The PDK used here is ASAP7 with modified .lib files: the timing, capacitance and power values were changed, while the .lef, .gds and wire RC files are unchanged. All results below are for the modified .lib, and differ from what the original PDK gives.

===== config.mk =====
export PLATFORM = asap7
export DESIGN_NAME = tribus_reader
export DESIGN_NICKNAME = d
export VERILOG_FILES = /design/src/rtl/tribus_pkg.sv /design/src/rtl/tribus_fifo.sv /design/src/rtl/tribus_reader.sv
export SDC_FILE = /design/constraint.sdc
export NUM_CORES = 1
export LEC_CHECK = 0
export ABC_AREA = 1
export BC_NLDM_LIB_FILES = /design/modified/asap7sc7p5t_AO_RVT_FF_nldm_211120.lib /design/modified/asap7sc7p5t_INVBUF_RVT_FF_nldm_220122.lib /design/modified/asap7sc7p5t_OA_RVT_FF_nldm_211120.lib /design/modified/asap7sc7p5t_SIMPLE_RVT_FF_nldm_211120.lib /design/modified/asap7sc7p5t_SEQ_RVT_FF_nldm_220123.lib
export BUFFER_PORTS_ARGS = -buffer_cell BUFx2_ASAP7_75t_R
export CORE_MARGIN = 3
export CORE_UTILIZATION = 45
export CORNER = BC
export CTS_CLUSTER_DIAMETER = 5
export DETAILED_ROUTE_END_ITERATION = 10
export PLACE_DENSITY = 0.73
export SETUP_SLACK_MARGIN = 20.0
export SYNTH_ARGS = -nofsm -noshare
export SYNTH_HDL_FRONTEND = slang
export SYNTH_SLANG_ARGS = --single-unit

===== constraint.sdc =====
# times in ps, capacitances in fF
create_clock -name clk -period 309 [get_ports clk]
set_clock_uncertainty 20 [all_clocks]
set_input_delay 15.45 -clock clk [delete_from_list [all_inputs] [get_ports clk]]
set_output_delay 15.45 -clock clk [all_outputs]
set_load 1 [all_outputs]

===== src/rtl/tribus_pkg.sv =====
// Shared types and helpers for the tristate bus reader.
// Holds the FSM state type, bus width and round-robin pick.
package tribus_pkg;

  localparam int BUS_W = 8;

  typedef enum logic [1:0] {
    IDLE,
    GRANT,
    SAMPLE,
    TURN
  } tribus_state_t;

  // start is the first slot examined; callers keep it one past the last winner
  function automatic int rr_pick(
    input logic [7:0] req,
    input logic [2:0] start,
    input int         n
  );
    int   pick;
    int   idx;
    logic found;
    pick  = 0;
    found = 1'b0;
    for (int i = 0; i < 8; i++) begin
      idx = int'(start) + i;
      if (idx >= n) idx -= n;
      if (i < n && !found && req[idx[2:0]]) begin
        pick  = idx;
        found = 1'b1;
      end
    end
    return pick;
  endfunction

endpackage


===== src/rtl/tribus_fifo.sv =====
// Synchronous FIFO for tagged bus bytes.
// Head holds the last popped entry while empty.
module tribus_fifo #(
  parameter int WIDTH = 10,
  parameter int DEPTH = 4
) (
  input  logic             clk,
  input  logic             reset_n,
  input  logic             push,
  input  logic             pop,
  input  logic [WIDTH-1:0] din,
  output logic             full,
  output logic             empty,
  output logic [WIDTH-1:0] head
);

  localparam int AW = $clog2(DEPTH);

  logic [WIDTH-1:0] mem [DEPTH];
  logic [AW-1:0]    wr_ptr;
  logic [AW-1:0]    rd_ptr;
  logic [AW:0]      count;
  logic [WIDTH-1:0] last;
  logic             do_push;
  logic             do_pop;

  assign full    = (count == (AW+1)'(DEPTH));
  assign empty   = (count == '0);
  assign do_push = push && !full;
  assign do_pop  = pop && !empty;
  assign head    = empty ? last : mem[rd_ptr];

  always_ff @(posedge clk) begin
    if (do_push) mem[wr_ptr] <= din;
  end

  always_ff @(posedge clk) begin
    if (!reset_n) begin
      wr_ptr <= '0;
      rd_ptr <= '0;
      count  <= '0;
      last   <= '0;
    end else begin
      if (do_push) wr_ptr <= wr_ptr + 1'b1;
      if (do_pop) begin
        rd_ptr <= rd_ptr + 1'b1;
        last   <= mem[rd_ptr];
      end
      unique case ({do_push, do_pop})
        2'b10:   count <= count + 1'b1;
        2'b01:   count <= count - 1'b1;
        default: count <= count;
      endcase
    end
  end

endmodule


===== src/rtl/tribus_reader.sv =====
// Tristate bus reader: grant, settle, sample, turnaround, FIFO.
// TRIBUS_READER_STATS_EN adds stat_bytes and stat_stall counters.
module tribus_reader
  import tribus_pkg::*;
#(
  parameter int N_DRV = 4,
  parameter int DEPTH = 4,
  localparam int SRC_W = $clog2(N_DRV)
) (
  input  logic             clk,
  input  logic             reset_n,
  input  logic [N_DRV-1:0] req,
  output logic [N_DRV-1:0] en,
  input  logic [BUS_W-1:0] bus,
  output logic             out_valid,
  input  logic             out_ready,
  output logic [BUS_W-1:0] out_data,
  output logic [SRC_W-1:0] out_src,
  output logic             full
`ifdef TRIBUS_READER_STATS_EN
  ,
  output logic [15:0]      stat_bytes,
  output logic [15:0]      stat_stall
`endif
);

  tribus_state_t    state, state_n;
  logic [SRC_W-1:0] g, g_n;
  logic [SRC_W-1:0] ptr, ptr_n;
  logic [N_DRV-1:0] en_n;
  logic [SRC_W-1:0] winner;
  logic             push;
  logic             empty;
  logic [SRC_W+BUS_W-1:0] head;

  assign winner = SRC_W'(rr_pick(8'(req), 3'(ptr), N_DRV));

  always_ff @(posedge clk) begin
    if (!reset_n) begin
      state <= IDLE;
      g     <= '0;
      ptr   <= '0;
      en    <= '0;
    end else begin
      state <= state_n;
      g     <= g_n;
      ptr   <= ptr_n;
      en    <= en_n;
    end
  end

  always_comb begin
    state_n = state;
    g_n     = g;
    ptr_n   = ptr;
    en_n    = '0;
    push    = 1'b0;
    unique case (state)
      IDLE: begin
        if (|req && !full) begin
          g_n          = winner;
          en_n[winner] = 1'b1;
          state_n      = GRANT;
        end
      end
      GRANT: begin
        en_n[g] = 1'b1;
        state_n = SAMPLE;
      end
      SAMPLE: begin
        push    = 1'b1;
        ptr_n   = (g == SRC_W'(N_DRV-1)) ? '0 : g + 1'b1;
        state_n = TURN;
      end
      TURN: begin
        state_n = IDLE;
      end
      default: state_n = IDLE;
    endcase
  end

  tribus_fifo #(
    .WIDTH(SRC_W + BUS_W),
    .DEPTH(DEPTH)
  ) u_fifo (
    .clk    (clk),
    .reset_n(reset_n),
    .push   (push),
    .pop    (out_ready),
    .din    ({g, bus}),
    .full   (full),
    .empty  (empty),
    .head   (head)
  );

  assign out_valid = !empty;
  assign out_data  = head[BUS_W-1:0];
  assign out_src   = head[BUS_W +: SRC_W];

`ifdef TRIBUS_READER_STATS_EN
  always_ff @(posedge clk) begin
    if (!reset_n) begin
      stat_bytes <= '0;
      stat_stall <= '0;
    end else begin
      if (push && stat_bytes != 16'hFFFF)
        stat_bytes <= stat_bytes + 1'b1;
      if (state == IDLE && |req && full && stat_stall != 16'hFFFF)
        stat_stall <= stat_stall + 1'b1;
    end
  end
`endif

endmodule


===== asap7_excerpts/config.mk =====
# From asap7/config.mk (excerpt)
# The design's config.mk overrides what is set with ?=.
export DONT_USE_CELLS          = *x1p*_ASAP7* *xp*_ASAP7*
export DONT_USE_CELLS          += SDF* ICG*
export PLACE_DENSITY ?= 0.60
export MIN_ROUTING_LAYER       ?= M2
export MIN_CLK_ROUTING_LAYER   ?= M4
export MAX_ROUTING_LAYER       ?= M7

===== asap7_excerpts/tech.lef =====
# From asap7/lef/asap7_tech_1x_201209.lef (excerpt)
LAYER M2
  TYPE ROUTING ;
  DIRECTION HORIZONTAL ;
  WIDTH 0.018 ;
  PITCH 0.045 0.036 ;
END M2
LAYER M3
  TYPE ROUTING ;
  DIRECTION VERTICAL ;
  PITCH 0.036 ;
  WIDTH 0.018 ;
END M3
LAYER M4
  TYPE ROUTING ;
  DIRECTION HORIZONTAL ;
  PITCH 0.048 ;
  WIDTH 0.024 ;
END M4
LAYER M5
  TYPE ROUTING ;
  DIRECTION VERTICAL ;
  PITCH 0.048 ;
  WIDTH 0.024 ;
END M5
LAYER M6
  TYPE ROUTING ;
  DIRECTION HORIZONTAL ;
  PITCH 0.064 ;
  WIDTH 0.032 ;
END M6
LAYER M7
  TYPE ROUTING ;
  DIRECTION VERTICAL ;
  PITCH 0.064 ;
  WIDTH 0.032 ;
  TYPE ROUTING ;
  DIRECTION VERTICAL ;
END M7
# From asap7/lef/asap7sc7p5t_28_R_1x_220121a.lef (excerpt)
SITE asap7sc7p5t
  CLASS CORE ;
  SIZE 0.054 BY 0.270 ;
END asap7sc7p5t

===== asap7_excerpts/setRC.tcl =====
# From asap7/setRC.tcl (excerpt)
# Resistance in kohm and capacitance in fF, per um of wire. Final timing uses extracted values instead.
set_layer_rc -layer M2 -resistance 4.62311E-02 -capacitance 1.84542E-01
set_layer_rc -layer M3 -resistance 3.63251E-02 -capacitance 1.53955E-01
set_layer_rc -layer M4 -resistance 2.03083E-02 -capacitance 1.89434E-01
set_layer_rc -layer M5 -resistance 1.93005E-02 -capacitance 1.71593E-01
set_layer_rc -layer M6 -resistance 1.18619E-02 -capacitance 1.76146E-01
set_layer_rc -layer M7 -resistance 1.25311E-02 -capacitance 1.47030E-01
set_wire_rc -signal -resistance 3.23151E-02 -capacitance 1.73323E-01
set_wire_rc -clock -resistance 5.13971E-02 -capacitance 1.44549E-01

===== asap7_excerpts/modified/cells.lib =====
/* modified .lib: these are not the original PDK's values */
/* An excerpt, not the whole library; the values are the modified ones that the flow read. Cells:
   for some kinds of gate, the type with the most total area after synthesis of the first run. Some
   cells of the worst setup path after layout of the first run are included. Some of that path's
   arcs have their delay table, with only the index points near the path's slews and loads. Where
   several tables fit an arc's edges, the slowest sets its delay; tables that set no delay on this
   path are left out. The other tables are samples, cut to their first index points. All files have
   the units and conditions of the first. Everything else is left out. */
/* /design/modified/asap7sc7p5t_AO_RVT_FF_nldm_211120.lib (modified) */
library (asap7sc7p5t_AO_RVT_FF_nldm_211120) {
  delay_model : table_lookup;
  capacitive_load_unit (1,ff);
  leakage_power_unit : "1pW";
  time_unit : "1ps";
  voltage_unit : "1V";
  nom_voltage : 0.77;
  lu_table_template (delay_template_7x7_x1) {
    variable_1 : input_net_transition;
    variable_2 : total_output_net_capacitance;
  }
  power_lut_template (power_template_7x7_x1) {
    variable_1 : input_transition_time;
    variable_2 : total_output_net_capacitance;
  }
  cell (AO21x1_ASAP7_75t_R) {
    area : 0.08748;
    leakage_power () {
      value : 50.0292;
    }
    pin (Y) {
      direction : output;
      function : "(A1 * A2) + (B)";
      internal_power () {
        related_pin : "B";
        when : "(!A1 * !A2)";
        rise_power (power_template_7x7_x1) {
          index_1 ("5, 10, 20");
          index_2 ("0.72, 1.44, 2.88");
          values ( \
            "0.132037, 0.138248, 0.143635", \
            "0.125697, 0.130808, 0.136384", \
            "0.121985, 0.126618, 0.132506" \
          );
        }
      }
    }
    pin (A1) {
      direction : input;
      capacitance : 0.558007;
    }
    pin (A2) {
      direction : input;
      capacitance : 0.570756;
    }
    pin (B) {
      direction : input;
      capacitance : 0.571017;
    }
  }
  cell (AOI21x1_ASAP7_75t_R) {
    area : 0.11664;
    pin (Y) {
      direction : output;
      function : "(!A1 * !B) + (!A2 * !B)";
      timing () {
        related_pin : "A2";
        timing_sense : negative_unate;
        timing_type : combinational;
        cell_rise (delay_template_7x7_x1) {
          index_1 ("10, 20, 40");
          index_2 ("0.36, 0.72, 1.44");
          values ( \
            "5.90182, 6.66935, 8.10373", \
            "7.14015, 8.04422, 9.70148", \
            "8.93258, 10.022, 12.0297" \
          );
        }
      }
    }
    pin (A1) {
      direction : input;
      capacitance : 1.11581;
    }
    pin (A2) {
      direction : input;
      capacitance : 0.980793;
    }
    pin (B) {
      direction : input;
      capacitance : 1.11746;
    }
  }
}
/* /design/modified/asap7sc7p5t_INVBUF_RVT_FF_nldm_220122.lib (modified) */
library (asap7sc7p5t_INVBUF_RVT_FF_nldm_211120) {
  lu_table_template (delay_template_7x7_x1) {
    variable_1 : input_net_transition;
    variable_2 : total_output_net_capacitance;
  }
  cell (BUFx2_ASAP7_75t_R) {
    area : 0.0729;
    leakage_power () {
      value : 80.0203;
    }
    pin (Y) {
      direction : output;
      function : "A";
      timing () {
        related_pin : "A";
        timing_sense : positive_unate;
        timing_type : combinational;
        cell_rise (delay_template_7x7_x1) {
          index_1 ("5, 10, 20");
          index_2 ("1.44, 2.88");
          values ( \
            "13.0897, 15.4487", \
            "14.6625, 17.0155", \
            "17.4499, 19.7882" \
          );
        }
      }
    }
    pin (A) {
      direction : input;
      capacitance : 0.738614;
    }
  }
  cell (INVx1_ASAP7_75t_R) {
    area : 0.04374;
    leakage_power () {
      value : 37.5086;
    }
    pin (Y) {
      direction : output;
      function : "!A";
    }
    pin (A) {
      direction : input;
      capacitance : 0.902505;
    }
  }
  cell (INVx2_ASAP7_75t_R) {
    area : 0.05832;
    pin (Y) {
      direction : output;
      function : "!A";
      timing () {
        related_pin : "A";
        timing_sense : negative_unate;
        timing_type : combinational;
        cell_fall (delay_template_7x7_x1) {
          index_1 ("80, 160");
          index_2 ("5.76, 11.52");
          values ( \
            "28.7792, 43.1344", \
            "36.6095, 55.5399" \
          );
        }
      }
    }
    pin (A) {
      direction : input;
      capacitance : 1.74299;
    }
  }
}
/* /design/modified/asap7sc7p5t_OA_RVT_FF_nldm_211120.lib (modified) */
library (asap7sc7p5t_OA_RVT_FF_nldm_211120) {
  lu_table_template (delay_template_7x7_x1) {
    variable_1 : input_net_transition;
    variable_2 : total_output_net_capacitance;
  }
  cell (OA21x2_ASAP7_75t_R) {
    area : 0.10206;
    leakage_power () {
      value : 137.336;
    }
    pin (Y) {
      direction : output;
      function : "(A1 * B) + (A2 * B)";
      timing () {
        related_pin : "B";
        timing_sense : positive_unate;
        timing_type : combinational;
        when : "(A1 * !A2)";
        cell_fall (delay_template_7x7_x1) {
          index_1 ("5, 10");
          index_2 ("2.88, 5.76, 11.52");
          values ( \
            "13.7529, 17.2533, 23.7315", \
            "15.3083, 18.816, 25.2999" \
          );
        }
      }
    }
    pin (A1) {
      direction : input;
      capacitance : 0.686376;
    }
    pin (A2) {
      direction : input;
      capacitance : 0.719824;
    }
    pin (B) {
      direction : input;
      capacitance : 0.706316;
    }
  }
}
/* /design/modified/asap7sc7p5t_SIMPLE_RVT_FF_nldm_211120.lib (modified) */
library (asap7sc7p5t_SIMPLE_RVT_FF_nldm_250407) {
  lu_table_template (delay_template_7x7) {
    variable_1 : input_net_transition;
    variable_2 : total_output_net_capacitance;
  }
  power_lut_template (power_template_7x7) {
    variable_1 : input_transition_time;
    variable_2 : total_output_net_capacitance;
  }
  cell (AND2x2_ASAP7_75t_R) {
    area : 0.08748;
    cell_leakage_power : 90.4756;
    leakage_power () {
      value : 90.4756;
    }
    pin (Y) {
      direction : output;
      function : "(A * B)";
      timing () {
        related_pin : "A";
        timing_sense : positive_unate;
        timing_type : combinational;
        cell_rise (delay_template_7x7) {
          index_1 ("5, 10, 20");
          index_2 ("1.44, 2.88");
          values ( \
            "13.9268, 16.3115", \
            "14.8564, 17.2388", \
            "16.5154, 18.9104" \
          );
        }
      }
    }
    pin (A) {
      direction : input;
      capacitance : 0.559872;
    }
    pin (B) {
      direction : input;
      capacitance : 0.571241;
    }
  }
  cell (NAND2x1_ASAP7_75t_R) {
    area : 0.08748;
    cell_leakage_power : 70.8321;
    leakage_power () {
      value : 70.8321;
    }
    pin (Y) {
      direction : output;
      function : "(!A) + (!B)";
      timing () {
        related_pin : "A";
        timing_sense : negative_unate;
        timing_type : combinational;
        cell_rise (delay_template_7x7) {
          index_1 ("5, 10");
          index_2 ("0.72, 1.44");
          values ( \
            "9.22838, 11.6111", \
            "11.1788, 13.5758" \
          );
        }
      }
    }
    pin (A) {
      direction : input;
      capacitance : 1.23004;
    }
    pin (B) {
      direction : input;
      capacitance : 1.23183;
    }
  }
  cell (NOR2x1_ASAP7_75t_R) {
    area : 0.08748;
    cell_leakage_power : 32.5698;
    leakage_power () {
      value : 32.5698;
    }
    pin (Y) {
      direction : output;
      function : "(!A * !B)";
      timing () {
        related_pin : "A";
        timing_sense : negative_unate;
        timing_type : combinational;
        cell_rise (delay_template_7x7) {
          index_1 ("5, 10");
          index_2 ("0.72, 1.44, 2.88");
          values ( \
            "8.9924, 11.496, 16.3928", \
            "10.6076, 13.1912, 18.1125" \
          );
        }
      }
      internal_power () {
        related_pin : "B";
        rise_power (power_template_7x7) {
          index_1 ("5, 10");
          index_2 ("0.72, 1.44, 2.88");
          values ( \
            "0.710988, 0.727419, 0.740634", \
            "0.69272, 0.706346, 0.724303" \
          );
        }
      }
    }
    pin (A) {
      direction : input;
      capacitance : 1.10033;
    }
    pin (B) {
      direction : input;
      capacitance : 1.11523;
    }
  }
  cell (OR4x1_ASAP7_75t_R) {
    area : 0.10206;
    cell_leakage_power : 67.6072;
    leakage_power () {
      value : 67.6072;
    }
    pin (Y) {
      direction : output;
      function : "(A) + (B) + (C) + (D)";
      timing () {
        related_pin : "A";
        timing_sense : positive_unate;
        timing_type : combinational;
        cell_rise (delay_template_7x7) {
          index_1 ("5, 10, 20");
          index_2 ("0.72, 1.44");
          values ( \
            "11.6802, 14.0918", \
            "13.349, 15.7636", \
            "15.6496, 18.1122" \
          );
        }
      }
    }
    pin (A) {
      direction : input;
      capacitance : 0.683207;
    }
    pin (B) {
      direction : input;
      capacitance : 0.638191;
    }
    pin (C) {
      direction : input;
      capacitance : 0.636827;
    }
    pin (D) {
      direction : input;
      capacitance : 0.655661;
    }
  }
  cell (XNOR2x2_ASAP7_75t_R) {
    area : 0.16038;
    cell_leakage_power : 129.667;
    leakage_power () {
      value : 129.667;
    }
    pin (Y) {
      direction : output;
      function : "(A * B) + (!A * !B)";
      timing () {
        related_pin : "A";
        timing_sense : non_unate;
        timing_type : combinational;
        cell_rise (delay_template_7x7) {
          index_1 ("5, 10, 20");
          index_2 ("1.44, 2.88, 5.76");
          values ( \
            "15.5515, 17.252, 20.3051", \
            "16.418, 18.1226, 21.1727", \
            "17.9347, 19.6371, 22.695" \
          );
        }
      }
    }
    pin (A) {
      direction : input;
      capacitance : 0.963194;
    }
    pin (B) {
      direction : input;
      capacitance : 0.902763;
    }
  }
}
/* /design/modified/asap7sc7p5t_SEQ_RVT_FF_nldm_220123.lib (modified) */
library (asap7sc7p5t_SEQ_RVT_FF_nldm_220123) {
  lu_table_template (delay_template_7x7) {
    variable_1 : input_net_transition;
    variable_2 : total_output_net_capacitance;
  }
  power_lut_template (passive_power_template_7x1) {
    variable_1 : input_transition_time;
  }
  cell (DFFHQNx1_ASAP7_75t_R) {
    area : 0.2916;
    leakage_power () {
      value : 129.6;
    }
    pin (QN) {
      direction : output;
      function : "IQN";
      timing () {
        related_pin : "CLK";
        timing_sense : non_unate;
        timing_type : rising_edge;
        cell_rise (delay_template_7x7) {
          index_1 ("20, 40, 80");
          index_2 ("5.76, 11.52");
          values ( \
            "64.715, 83.2251", \
            "69.0173, 87.5272", \
            "74.6157, 93.1138" \
          );
        }
      }
    }
    pin (CLK) {
      direction : input;
      capacitance : 0.709934;
      internal_power () {
        when : "(!D * !QN)";
        fall_power (passive_power_template_7x1) {
          index_1 ("5, 10, 20");
          values ( \
            "0.810231, 0.803691, 0.79787" \
          );
        }
      }
    }
    pin (D) {
      direction : input;
      capacitance : 0.845036;
    }
    ff (IQN,IQNN) {
      clocked_on : "CLK";
      next_state : "!D";
    }
  }
}

Results with the modified .lib:
== Cells and area after synthesis of the first run, for the excerpt's cell types ==
{| class="wikitable"
|+ Instances and area
! library cell !! count !! area (um^2)
|-
| DFFHQNx1 || 69 || 20.120
|-
| AO21x1 || 81 || 7.086
|-
| AOI21x1 || 42 || 4.899
|-
| NOR2x1 || 47 || 4.112
|-
| OA21x2 || 18 || 1.837
|-
| NAND2x1 || 15 || 1.312
|-
| AND2x2 || 13 || 1.137
|-
| BUFx2 || 15 || 1.094
|-
| INVx1 || 23 || 1.006
|-
| OR4x1 || 4 || 0.408
|-
| INVx2 || 3 || 0.175
|-
| XNOR2x2 || 1 || 0.160
|-
| other types (19) || 64 || 8.369
|-
| all cells || 395 || 51.715
|}

== Worst setup path after layout of the first run, arc by arc ==
With extracted wires. A load is pins plus wire; the timer also models wire resistance, so a delay can differ from the table's value at that load.

* Kind: register -> output
* Launch clock arrival: 51.2 ps

{| class="wikitable"
|+ Arc by arc
! library cell !! timing arc !! edges !! input wire delay (ps) !! input slew (ps) !! load (fF) !! arc delay (ps)
|-
| DFFHQNx1 || CLK -> QN || rise -> rise || 0.0 || 22.1 || 10.34 || 77.8
|-
| INVx2 || A -> Y || rise -> fall || 4.6 || 85.3 || 7.97 || 34.5
|-
| AO21x1 || B -> Y || fall -> fall || 0.8 || 48.3 || 0.68 || 16.9
|-
| AO21x1 || B -> Y || fall -> fall || 0.1 || 5.9 || 0.75 || 11.6
|-
| OA21x2 || B -> Y || fall -> fall || 0.0 || 7.0 || 3.04 || 14.2
|-
| AOI21x1 || A2 -> Y || fall -> rise || 0.9 || 12.1 || 0.75 || 7.0
|-
| BUFx2 || A -> Y || rise -> rise || 0.0 || 9.1 || 1.46 || 14.3
|}

* Arrival time: 234.2 ps
* Required time: 273.5 ps
* Slack: 39.3 ps

Results with the modified .lib:
==> results of run 1 <==
-- routing by layer --
| layer | wire (um) | vias to the layer above |
|---|---|---|
| M3 | 428 | 124 |
| M1 | - | 1498 |
| M2 | 412 | 1911 |
| M4 | 68 | 26 |
| M7 | 0 | - |
| M5 | 37 | 0 |
| M6 | 0 | 0 |
-- registers in the layout, summed over array words and instances (netlist names), named ones only --
register	count
u_fifo.last	10
u_fifo.count	3
u_fifo.mem	40
en	4
u_fifo.wr_ptr	2
ptr	2
u_fifo.rd_ptr	2
state	2
g	2
-- per-stage QoR --
| stage | hold slack (ps) | area, um2 | utilization (%) | worst slack, ps |
|---|---|---|---|---|
| 2_1_floorplan | -4.91 | 51.7 | - | 82.9 |
| 3_3_place_gp | 10.3 | 54.2 | 49.4 | 72.2 |
| 3_5_place_dp | 10.5 | 54.2 | 49.4 | 69.3 |
| 4_1_cts | 0.824 | 59.9 | 54.6 | 22.8 |
| 5_1_grt | 3.03 | 59.9 | 54.6 | 27.3 |
| 6_report | 1.49 | 59.9 | 54.6 | 39.3 |
-- layout by cell type, fill, tap and decap left out, drive strengths merged --
cell type / count
BUF: 102
AO21: 91
DFFHQN: 69
NOR2: 49
AOI21: 42
INV: 36
NAND2: 21
OA21: 18
AND2: 16
AND3: 16
AOI211: 5
OAI21: 5
OR4: 4
AOI22: 2
AOI221: 1
XNOR2: 1
NAND3: 1
XOR2: 1
OA211: 1
-- power by group through the flow --
stage          sequential (mW)  combinational, mW  clock, mW
3_5_place_dp             0.690              0.933          0
6_report                 0.674              0.968      0.250
2_1_floorplan            0.678              0.800          0
4_1_cts                  0.673              0.978      0.253
3_3_place_gp             0.690              0.927          0
5_1_grt                  0.681               1.02      0.263
-- final cells by class --
cell class	count	area, um2	share of cell area [%]
inverter	30	1.55	2.58
clock inverter	6	0.467	0.778
timing repair buffer	92	6.77	11.3
clock buffer	10	0.991	1.65
multi-input combinational	274	27.8	46.4
tap	76	2.22	3.70
sequential	69	20.1	33.6
-- how the worst max path moves through the flow --
stage / start / to / slack [ps] / cells past startpoint
2_1_floorplan: ptr[0]$_SDFFE_PN0P_ / en[0]$_SDFF_PN0_ / 83 / 10
3_3_place_gp: ptr[0]$_SDFFE_PN0P_ / en[0]$_SDFF_PN0_ / 72 / 11
3_5_place_dp: ptr[0]$_SDFFE_PN0P_ / en[0]$_SDFF_PN0_ / 69 / 11
4_1_cts: register / out_data[4] / 23 / 6
5_1_grt: register / out_data[6] / 27 / 6
6_report: register / out_src[1] / 39 / 6
-- tightest hold or removal path: stages --
cell and delay (ps):
BUFx2 15, NAND2x1 11, AOI21x1 9, AO21x1 13, OAI21x1 7, AOI21x1 11, AOI211x1 6
-- logic make-up after synthesis --
group           synth area share (%)
buf+inv                         7.27
simple gates                    20.5
xor+xnor                       0.620
compound gates                  32.7
flops                           38.9
-- what timing repair did --
| item | CTS | global route |
|---|---|---|
| endpoints found under the hold margin | 59 | 0 |
| endpoints found under the setup margin | 0 | 10 |
| hold buffers | 58 | 0 |
| gates resized for setup | 0 | 1 |
-- Yosys cell counts (all sizes together) --
library cell	number
AO21	91
DFFHQN	69
NOR2	49
AOI21	42
INV	30
BUF	22
NAND2	21
OA21	18
AND2	16
AND3	16
AOI211	5
OAI21	5
OR4	4
AOI22	2
AOI221	1
NAND3	1
OA211	1
XNOR2	1
XOR2	1
==> reports/qor.yml, run 1 <==
status: "finished, final reports clean"
path_class: "register to primary output"
yosysSeqAreaShare_pct: 38.9
drt-total-wl_um: 947
setup_viol: 0
ys_ff_latch: 69
cts_tree: "done"
min_to: "g[0]$_SDFFE_PN0P_"
die_h_um: 16.7
ys_warn_count: 1
design.core.area_um2: 110
p_switching_mw: 0.721
hp-start: "req[3]"
htree_levels: 3
rsz0062_at_grt: "false"
fillers: 596
cp_max_fo: 11
io_pins: 31
via_count: 3559
synth_area_per_cell_um2: 0.131
antenna_left: 0
synth.area.top_cells: "DFFHQNx1 39%, AO21x1 14%, AOI21x1 9.5%, NOR2x1 8.0%, OA21x2 3.6%"
top_usage_layer: "M2"
r2r_end: "u_fifo.rd_ptr[1]$_SDFFE_PN0P_"
yosys.area.top_type_share_pct: 38.9
tns_ps: 0
path_buf_inv: 2
grt_pass1_vias: 3413
critical_path_arrival_ps: 234
drive_above_1_share_pct: 36.4
areaGrowthSynthToFinish_pct: 15.9
crit_path_max_incr_delay_ps: 78
cp-end-kind: "primary output"
worst-slew-pin-transition_ps: 113
fmax_ghz: 3.71
power_density_nw_per_um2: 31500
reg2reg_from: "u_fifo.count[0]$_SDFFE_PN0P_"
slew_viol_final: 0
dp.final_hpwl_um: 664
initial_core_util_pct: 47.1
worstHoldPathType: "input pin to register"
grt.m4_usage_pct: 1.72
ys_types: 31
fin_crit_ps: 270
grtUsagem2_pct: 9.56
cp_data_required_time_ps: 274
leakage_nw: 30.5
drt_iter0_drc: 42
num_rows: 38
holdPathStages: 7
hold_violations: 0
antenna_cells: 0
drc: 0
p_comb_share_pct: 51.2
synthCells: 395
final_nets: 491
cts_setup_buffers: 0
grt_overflow_total: 0
placedCellCount: 483
cpMostUsedCell: "AO21x1"
cap_violations: 0
clkTransAtPathRegs_ps: 22
critical-path-slowest-cell: "DFFHQNx1"
r2r_slack_ps: 44
period_share_pct: 87.3
grt_use_total_pct: 4.15
dieArea_um2: 280
syn-num-nets: 410
pwr-share-seq_pct: 35.6
grt_util_m3_pct: 7.50
vias_per_cell: 6.39
wire_per_inst_um: 1.70
portBuffers: 30
synth_area_um2: 51.7
crit_family: "flip-flops"
fin_cells: 557
swShare_pct: 38.1
p_clk_share_pct: 13.2
cts_buffers: 9
yosys.area.top_type: "DFFHQNx1"
relSlewSlack_pct: 64.7
path_cells: "INVx2 -> AO21x1 -> AO21x1 -> OA21x2 -> AOI21x1 -> BUFx2"
fp.dieW_um: 16.7
reg2reg_depth: 9
vdd_drop_max_v: 0.0138
clock_sinks: 69
p_total_mw: 1.89
cp-start-kind: "register"
clockBufferDepth: 2
first_pass_iters: 4
clock_latency_ps: 51
clockRootBuffer: "BUFx4"
grt_max_degree: 22
grt_pass1_wl_um: 1570
place.gp.congestion: 0.526
p_int_mw: 1.17
(Power assumes the default switching activity.)
==> run 2, diff against run 1 <==
--- a/config.mk
+++ b/config.mk
@@ -8,12 +8,12 @@
 export ABC_AREA = 1
 export BC_NLDM_LIB_FILES = /design/modified/asap7sc7p5t_AO_RVT_FF_nldm_211120.lib /design/modified/asap7sc7p5t_INVBUF_RVT_FF_nldm_220122.lib /design/modified/asap7sc7p5t_OA_RVT_FF_nldm_211120.lib /design/modified/asap7sc7p5t_SIMPLE_RVT_FF_nldm_211120.lib /design/modified/asap7sc7p5t_SEQ_RVT_FF_nldm_220123.lib
 export BUFFER_PORTS_ARGS = -buffer_cell BUFx2_ASAP7_75t_R
-export CORE_MARGIN = 3
+export CORE_MARGIN = 1
 export CORE_UTILIZATION = 45
 export CORNER = BC
 export CTS_CLUSTER_DIAMETER = 5
 export DETAILED_ROUTE_END_ITERATION = 10
-export PLACE_DENSITY = 0.73
+export PLACE_DENSITY = 0.75
 export SETUP_SLACK_MARGIN = 20.0
 export SYNTH_ARGS = -nofsm -noshare
 export SYNTH_HDL_FRONTEND = slang
==> constraint.sdc (replaced) <==
# times in ps, capacitances in fF
create_clock -name clk -period 245 [get_ports clk]
set_clock_uncertainty 20 [all_clocks]
set_input_delay 12.25 -clock clk [delete_from_list [all_inputs] [get_ports clk]]
set_output_delay 12.25 -clock clk [all_outputs]
set_load 1 [all_outputs]
Results with the modified .lib:
==> reports/qor.yml, run 2 (synthesized netlist as in run 1, its figures left out) <==
status: "finished, final reports clean"
first_pass_iters: 2
grt_use_total_pct: 7.25
period_share_pct: 94.5
post_dp_cell_area_um2: 55.1
antenna_cells: 0
dieArea_um2: 162
leakage_nw: 32.6
p_switching_mw: 0.926
setup_viol: 0
die_h_um: 12.7
htree_levels: 3
setup_slack_ps: 13.5
clockBufferDepth: 2
critical_path_arrival_ps: 199
cts_buffers: 9
holdPathStages: 6
cp-end-kind: "primary output"
wire_per_inst_um: 1.63
vdd_drop_max_v: 0.0186
portBuffers: 30
initial_core_util_pct: 45.9
layout_common_cells: "80 x AO21x1, 80 x BUFx2, 67 x DFFHQNx1"
power_density_nw_per_um2: 39900
slew_viol_final: 0
grt_overflow_total: 0
worst-slew-pin-transition_ps: 115
path_class: "register to primary output"
io_pins: 31
crit_family: "flip-flops"
vias_per_cell: 6.48
fin_crit_ps: 231
worstHoldPathType: "input pin to register"
grt_max_degree: 22
clock_sinks: 69
critical-path-slowest-cell: "DFFHQNx1"
m2_length_um: 393
dp.final_hpwl_um: 597
cap_violations: 0
p_int_mw: 1.53
final_nets: 499
fmax_ghz: 4.32
num_rows: 39
swShare_pct: 37.8
drt-total-wl_um: 927
fp.dieW_um: 12.7
cp-start-kind: "register"
p_clk_share_pct: 13.3
regMostFlops: "u_fifo.mem"
cts_tree: "done"
crit_path_max_incr_delay_ps: 51
p_comb_share_pct: 52.4
clkTransAtPathRegs_ps: 22
rsz0062_at_grt: "true"
antenna_left: 0
grt_pass1_vias: 3577
cp_data_required_time_ps: 213
design_area_um2: 61.5
drc: 0
relSlewSlack_pct: 64.0
fillers: 522
design.core.area_um2: 113
via_count: 3675
dp_slack_ps: 4.41
tns_ps: 0
pwr-share-seq_pct: 34.3
dr_wl_m4_um: 65
wl_m3_um: 443
cp_max_fo: 20
cpMostUsedCell: "AO21x1"
clock_latency_ps: 51
path_cells: "BUFx3 -> AO21x1 -> AO21x1 -> OA21x2 -> AOI21x1 -> BUFx2"
largest_reg_flops: 40
reg_top3: "u_fifo.mem x40, u_fifo.last x10, en x4"
place.gp.congestion: 0.524
cp.depth: 6
drive_above_1_share_pct: 38.7
path_buf_inv: 2
hold_violations: 0
areaGrowthSynthToFinish_pct: 18.9
grt_pass1_wl_um: 1580
clockRootBuffer: "BUFx4"
drt_iter0_drc: 47
reg2reg_depth: 9
## run 2: cell types whose count changed in the layout (fill, tap and decap cells not counted), moves of 2 or more
cell | previous run | this run
NAND2x2 | 6 | 8
NAND2x1 | 15 | 13
DFFHQNx2 | 0 | 2
INVx2 | 6 | 4
BUFx2 | 89 | 80
BUFx3 | 4 | 15
DFFHQNx1 | 69 | 67
BUFx6f | 0 | 6
## run 2: final timing paths
path                                 start                    endpoint  slack [ps]
max reg2reg            ptr[0]$_SDFFE_PN0P_            en[0]$_SDFF_PN0_          14
min                                 bus[2]  u_fifo.mem[1][2]$_DFFE_PP_           1
min reg2reg  u_fifo.rd_ptr[1]$_SDFFE_PN0P_                    register          24
max                               register                 out_data[3]          14
## run 2: area by class of cell
cell class,count,area [um2],area share [%]
multi-input cells,274,28.1,45.6
flip-flops and latches,69,20.1,32.8
repair buffers,100,7.95,12.9
well taps,78,2.27,3.70
inverters,30,1.55,2.51
clock buffers,11,1.11,1.80
clock inverters,5,0.423,0.688
## run 2: power groups by stage
| stage | registers [mW] | logic, mW | clock network (mW) |
|---|---|---|---|
| after global placement | 0.866 | 1.18 | 0 |
| after CTS | 0.841 | 1.26 | 0.328 |
| after floorplan | 0.856 | 1.01 | 0 |
| after detailed placement | 0.867 | 1.19 | 0 |
| final | 0.841 | 1.29 | 0.325 |
| after global routing | 0.850 | 1.34 | 0.341 |
## run 2: timing repair
item                                    CTS  global route
pin swaps                                 8             6
gates resized for setup                   8             3
setup buffers                             6             3
cloned                                    0             0
hold buffers                             49             0
endpoints found under the setup margin   17            27
hold endpoints to repair                 60             0
## run 2: metrics by stage
step	util, %	std cells	hold slack [ps]	power [mW]
finish	54.6	567	1.09	2.45
global route	54.6	567	1.11	2.53
CTS	54.3	564	0.372	2.43
detailed placement	49.0	493	6.84	2.06
global placement	49.0	493	6.88	2.05
floorplan	-	395	-8.11	1.86
## run 2: routing by layer
metal  vias up  global-route usage [%]  part of all wire (%)
M6           0                       0                     0
M2        1966                    17.0                    42
M1        1514                       -                     -
M5           0                    1.82                   2.7
M4          21                    2.47                   7.0
M7           -                       0                     0
M3         174                    14.2                    48
## run 2: worst register-to-register path: stages, from the launching register on
cell and delay [ps]:
DFFHQNx2 70, INVx4 23, NAND2x2 19, AOI21x1 10
AO21x1 18, AOI211x1 16, NAND2x1 11, AOI21x1 13
NAND2x1 11, AOI21x1 8
==> run 3, diff against run 2 <==
--- a/config.mk
+++ b/config.mk
@@ -9,12 +9,13 @@
 export BC_NLDM_LIB_FILES = /design/modified/asap7sc7p5t_AO_RVT_FF_nldm_211120.lib /design/modified/asap7sc7p5t_INVBUF_RVT_FF_nldm_220122.lib /design/modified/asap7sc7p5t_OA_RVT_FF_nldm_211120.lib /design/modified/asap7sc7p5t_SIMPLE_RVT_FF_nldm_211120.lib /design/modified/asap7sc7p5t_SEQ_RVT_FF_nldm_220123.lib
 export BUFFER_PORTS_ARGS = -buffer_cell BUFx2_ASAP7_75t_R
 export CORE_MARGIN = 1
-export CORE_UTILIZATION = 45
+export CORE_UTILIZATION = 40
 export CORNER = BC
 export CTS_CLUSTER_DIAMETER = 5
 export DETAILED_ROUTE_END_ITERATION = 10
-export PLACE_DENSITY = 0.75
+export PLACE_DENSITY = 0.69
 export SETUP_SLACK_MARGIN = 20.0
+export SKIP_LAST_GASP = 1
 export SYNTH_ARGS = -nofsm -noshare
 export SYNTH_HDL_FRONTEND = slang
 export SYNTH_SLANG_ARGS = --single-unit
Results with the modified .lib:
==> reports/qor.yml, run 3 (synthesized netlist as in run 1, its figures left out) <==
status: "finished, final reports clean"
critical_path_arrival_ps: 194
cpMostUsedCell: "AO21x1"
period_share_pct: 92.2
htree_levels: 3
vdd_drop_max_v: 0.00888
fp.dieW_um: 13.4
grt_use_total_pct: 6.44
p_switching_mw: 0.898
layout_common_cells: "80 x AO21x1, 77 x BUFx2, 66 x DFFHQNx1"
p_int_mw: 1.55
wl_m3_um: 413
via_count: 3558
clock_latency_ps: 50
cp_data_required_time_ps: 213
post-route-util_pct: 49.3
tns_ps: 0
hold_violations: 0
cp-start-kind: "register"
drt-total-wl_um: 904
cts_tree: "done"
io_pins: 31
critical-path-slowest-cell: "DFFHQNx2"
portBuffers: 30
initial_core_util_pct: 41.2
path_class: "register to primary output"
dp_slack_ps: 2.74
rsz0062_at_grt: "true"
dieArea_um2: 179
cp_max_fo: 5
largest_reg_flops: 40
fin_crit_ps: 226
design.core.area_um2: 126
grt_pass1_wl_um: 1520
crit_path_max_incr_delay_ps: 61
antenna_cells: 0
drive_above_1_share_pct: 38.9
slew_viol_final: 0
num_rows: 41
relSlewSlack_pct: 63.0
drc: 0
final_nets: 503
power_density_nw_per_um2: 39500
fmax_ghz: 4.43
worstHoldPathType: "input pin to register"
drt_iter0_drc: 48
grt_pass1_vias: 3347
setup_slack_ps: 19.1
clockBufferDepth: 2
cp-end-kind: "primary output"
fillers: 636
m2_length_um: 405
setup_viol: 0
wire_per_inst_um: 1.58
clock_sinks: 69
regMostFlops: "u_fifo.mem"
p_clk_share_pct: 12.3
grt_overflow_total: 0
place.gp.congestion: 0.509
cap_violations: 0
p_comb_share_pct: 53.4
die_h_um: 13.4
path_cells: "INVx2 -> AO21x1 -> AO21x1 -> OA21x2 -> AOI21x1 -> BUFx2"
worst-slew-pin-transition_ps: 118
antenna_left: 0
clkTransAtPathRegs_ps: 20
layout_commonest_cell: "AO21x1"
cts_buffers: 9
areaGrowthSynthToFinish_pct: 19.8
grt_max_degree: 22
vias_per_cell: 6.21
leakage_nw: 33.2
swShare_pct: 36.7
dr_wl_m4_um: 60
first_pass_iters: 3
dp.final_hpwl_um: 592
pwr-share-seq_pct: 34.3
clockRootBuffer: "BUFx4"
reg_top3: "u_fifo.mem x40, u_fifo.last x10, en x4"
## run 3: changes by cell type in the layout (fill, tap and decap cells not counted), sizes merged
cell and delta:
INV -3, BUF +5
## run 3: critical path, delay by kind of cell, from the launching register on
kind                   cells  cell delay (ps)
AO/OA/AOI/OAI              4               44
buffers and inverters      2               35
flip-flops                 1               61
## run 3: metrics by stage
| step | power [mW] | hold slack (ps) | cell area (um2) | cells |
|---|---|---|---|---|
| CTS | 2.40 | 0.899 | 60.7 | 562 |
| finish | 2.45 | 1.45 | 62.0 | 573 |
| global placement | 2.05 | 6.94 | 55.0 | 495 |
| detailed placement | 2.05 | 7.04 | 55.0 | 495 |
| global route | 2.53 | 1.24 | 62.0 | 573 |
| floorplan | 1.86 | -8.11 | 51.7 | 395 |
## run 3: power groups by stage
stage	clock network [mW]	logic [mW]	registers, mW
floorplan	0	1.01	0.856
global placement	0	1.18	0.866
detailed placement	0	1.19	0.866
CTS	0.307	1.26	0.839
global route	0.321	1.37	0.846
finish	0.302	1.31	0.839
## run 3: worst paths after layout
check | from | end | slack (ps) | cells after the start
setup / recovery | register | out_data[6] | 19 | 6
hold / removal | bus[1] | u_fifo.mem[1][1]$_DFFE_PP_ | 1 | 6
setup reg to reg | ptr[0]$_SDFFE_PN0P_ | en[0]$_SDFF_PN0_ | 24 | 10
hold reg to reg | u_fifo.rd_ptr[1]$_SDFFE_PN0P_ | u_fifo.rd_ptr[1]$_SDFFE_PN0P_ | 24 | 1
## run 3: cell type report
type                       count  area [um2]  area share [%]
clock buffer                  13        1.39            2.24
clock inverter                 1      0.0583          0.0941
inverter                      30        1.57            2.54
multi-input combinational    274        28.0            45.2
sequential                    69        20.2            32.5
tap                           82        2.39            3.86
timing repair buffer         103        8.33            13.4
timing repair inverter         1      0.0583          0.0941
## run 3: per-layer routing
layer / GRT usage (%) / share of wire, % / vias up
M2: 15.7 / 45 / 1881
M3: 11.9 / 46 / 132
M1: - / - / 1520
M4: 2.03 / 6.6 / 25
M5: 2.00 / 2.8 / 0
M6: 0 / 0 / 0
M7: 0 / 0 / -
## run 3: what timing repair did
action	CTS	global route
pin swaps	2	10
gates resized for setup	12	7
endpoints found under the setup margin	50	17
setup buffers	5	11
hold buffers	47	0
hold endpoints to repair	60	0
cloned	1	0
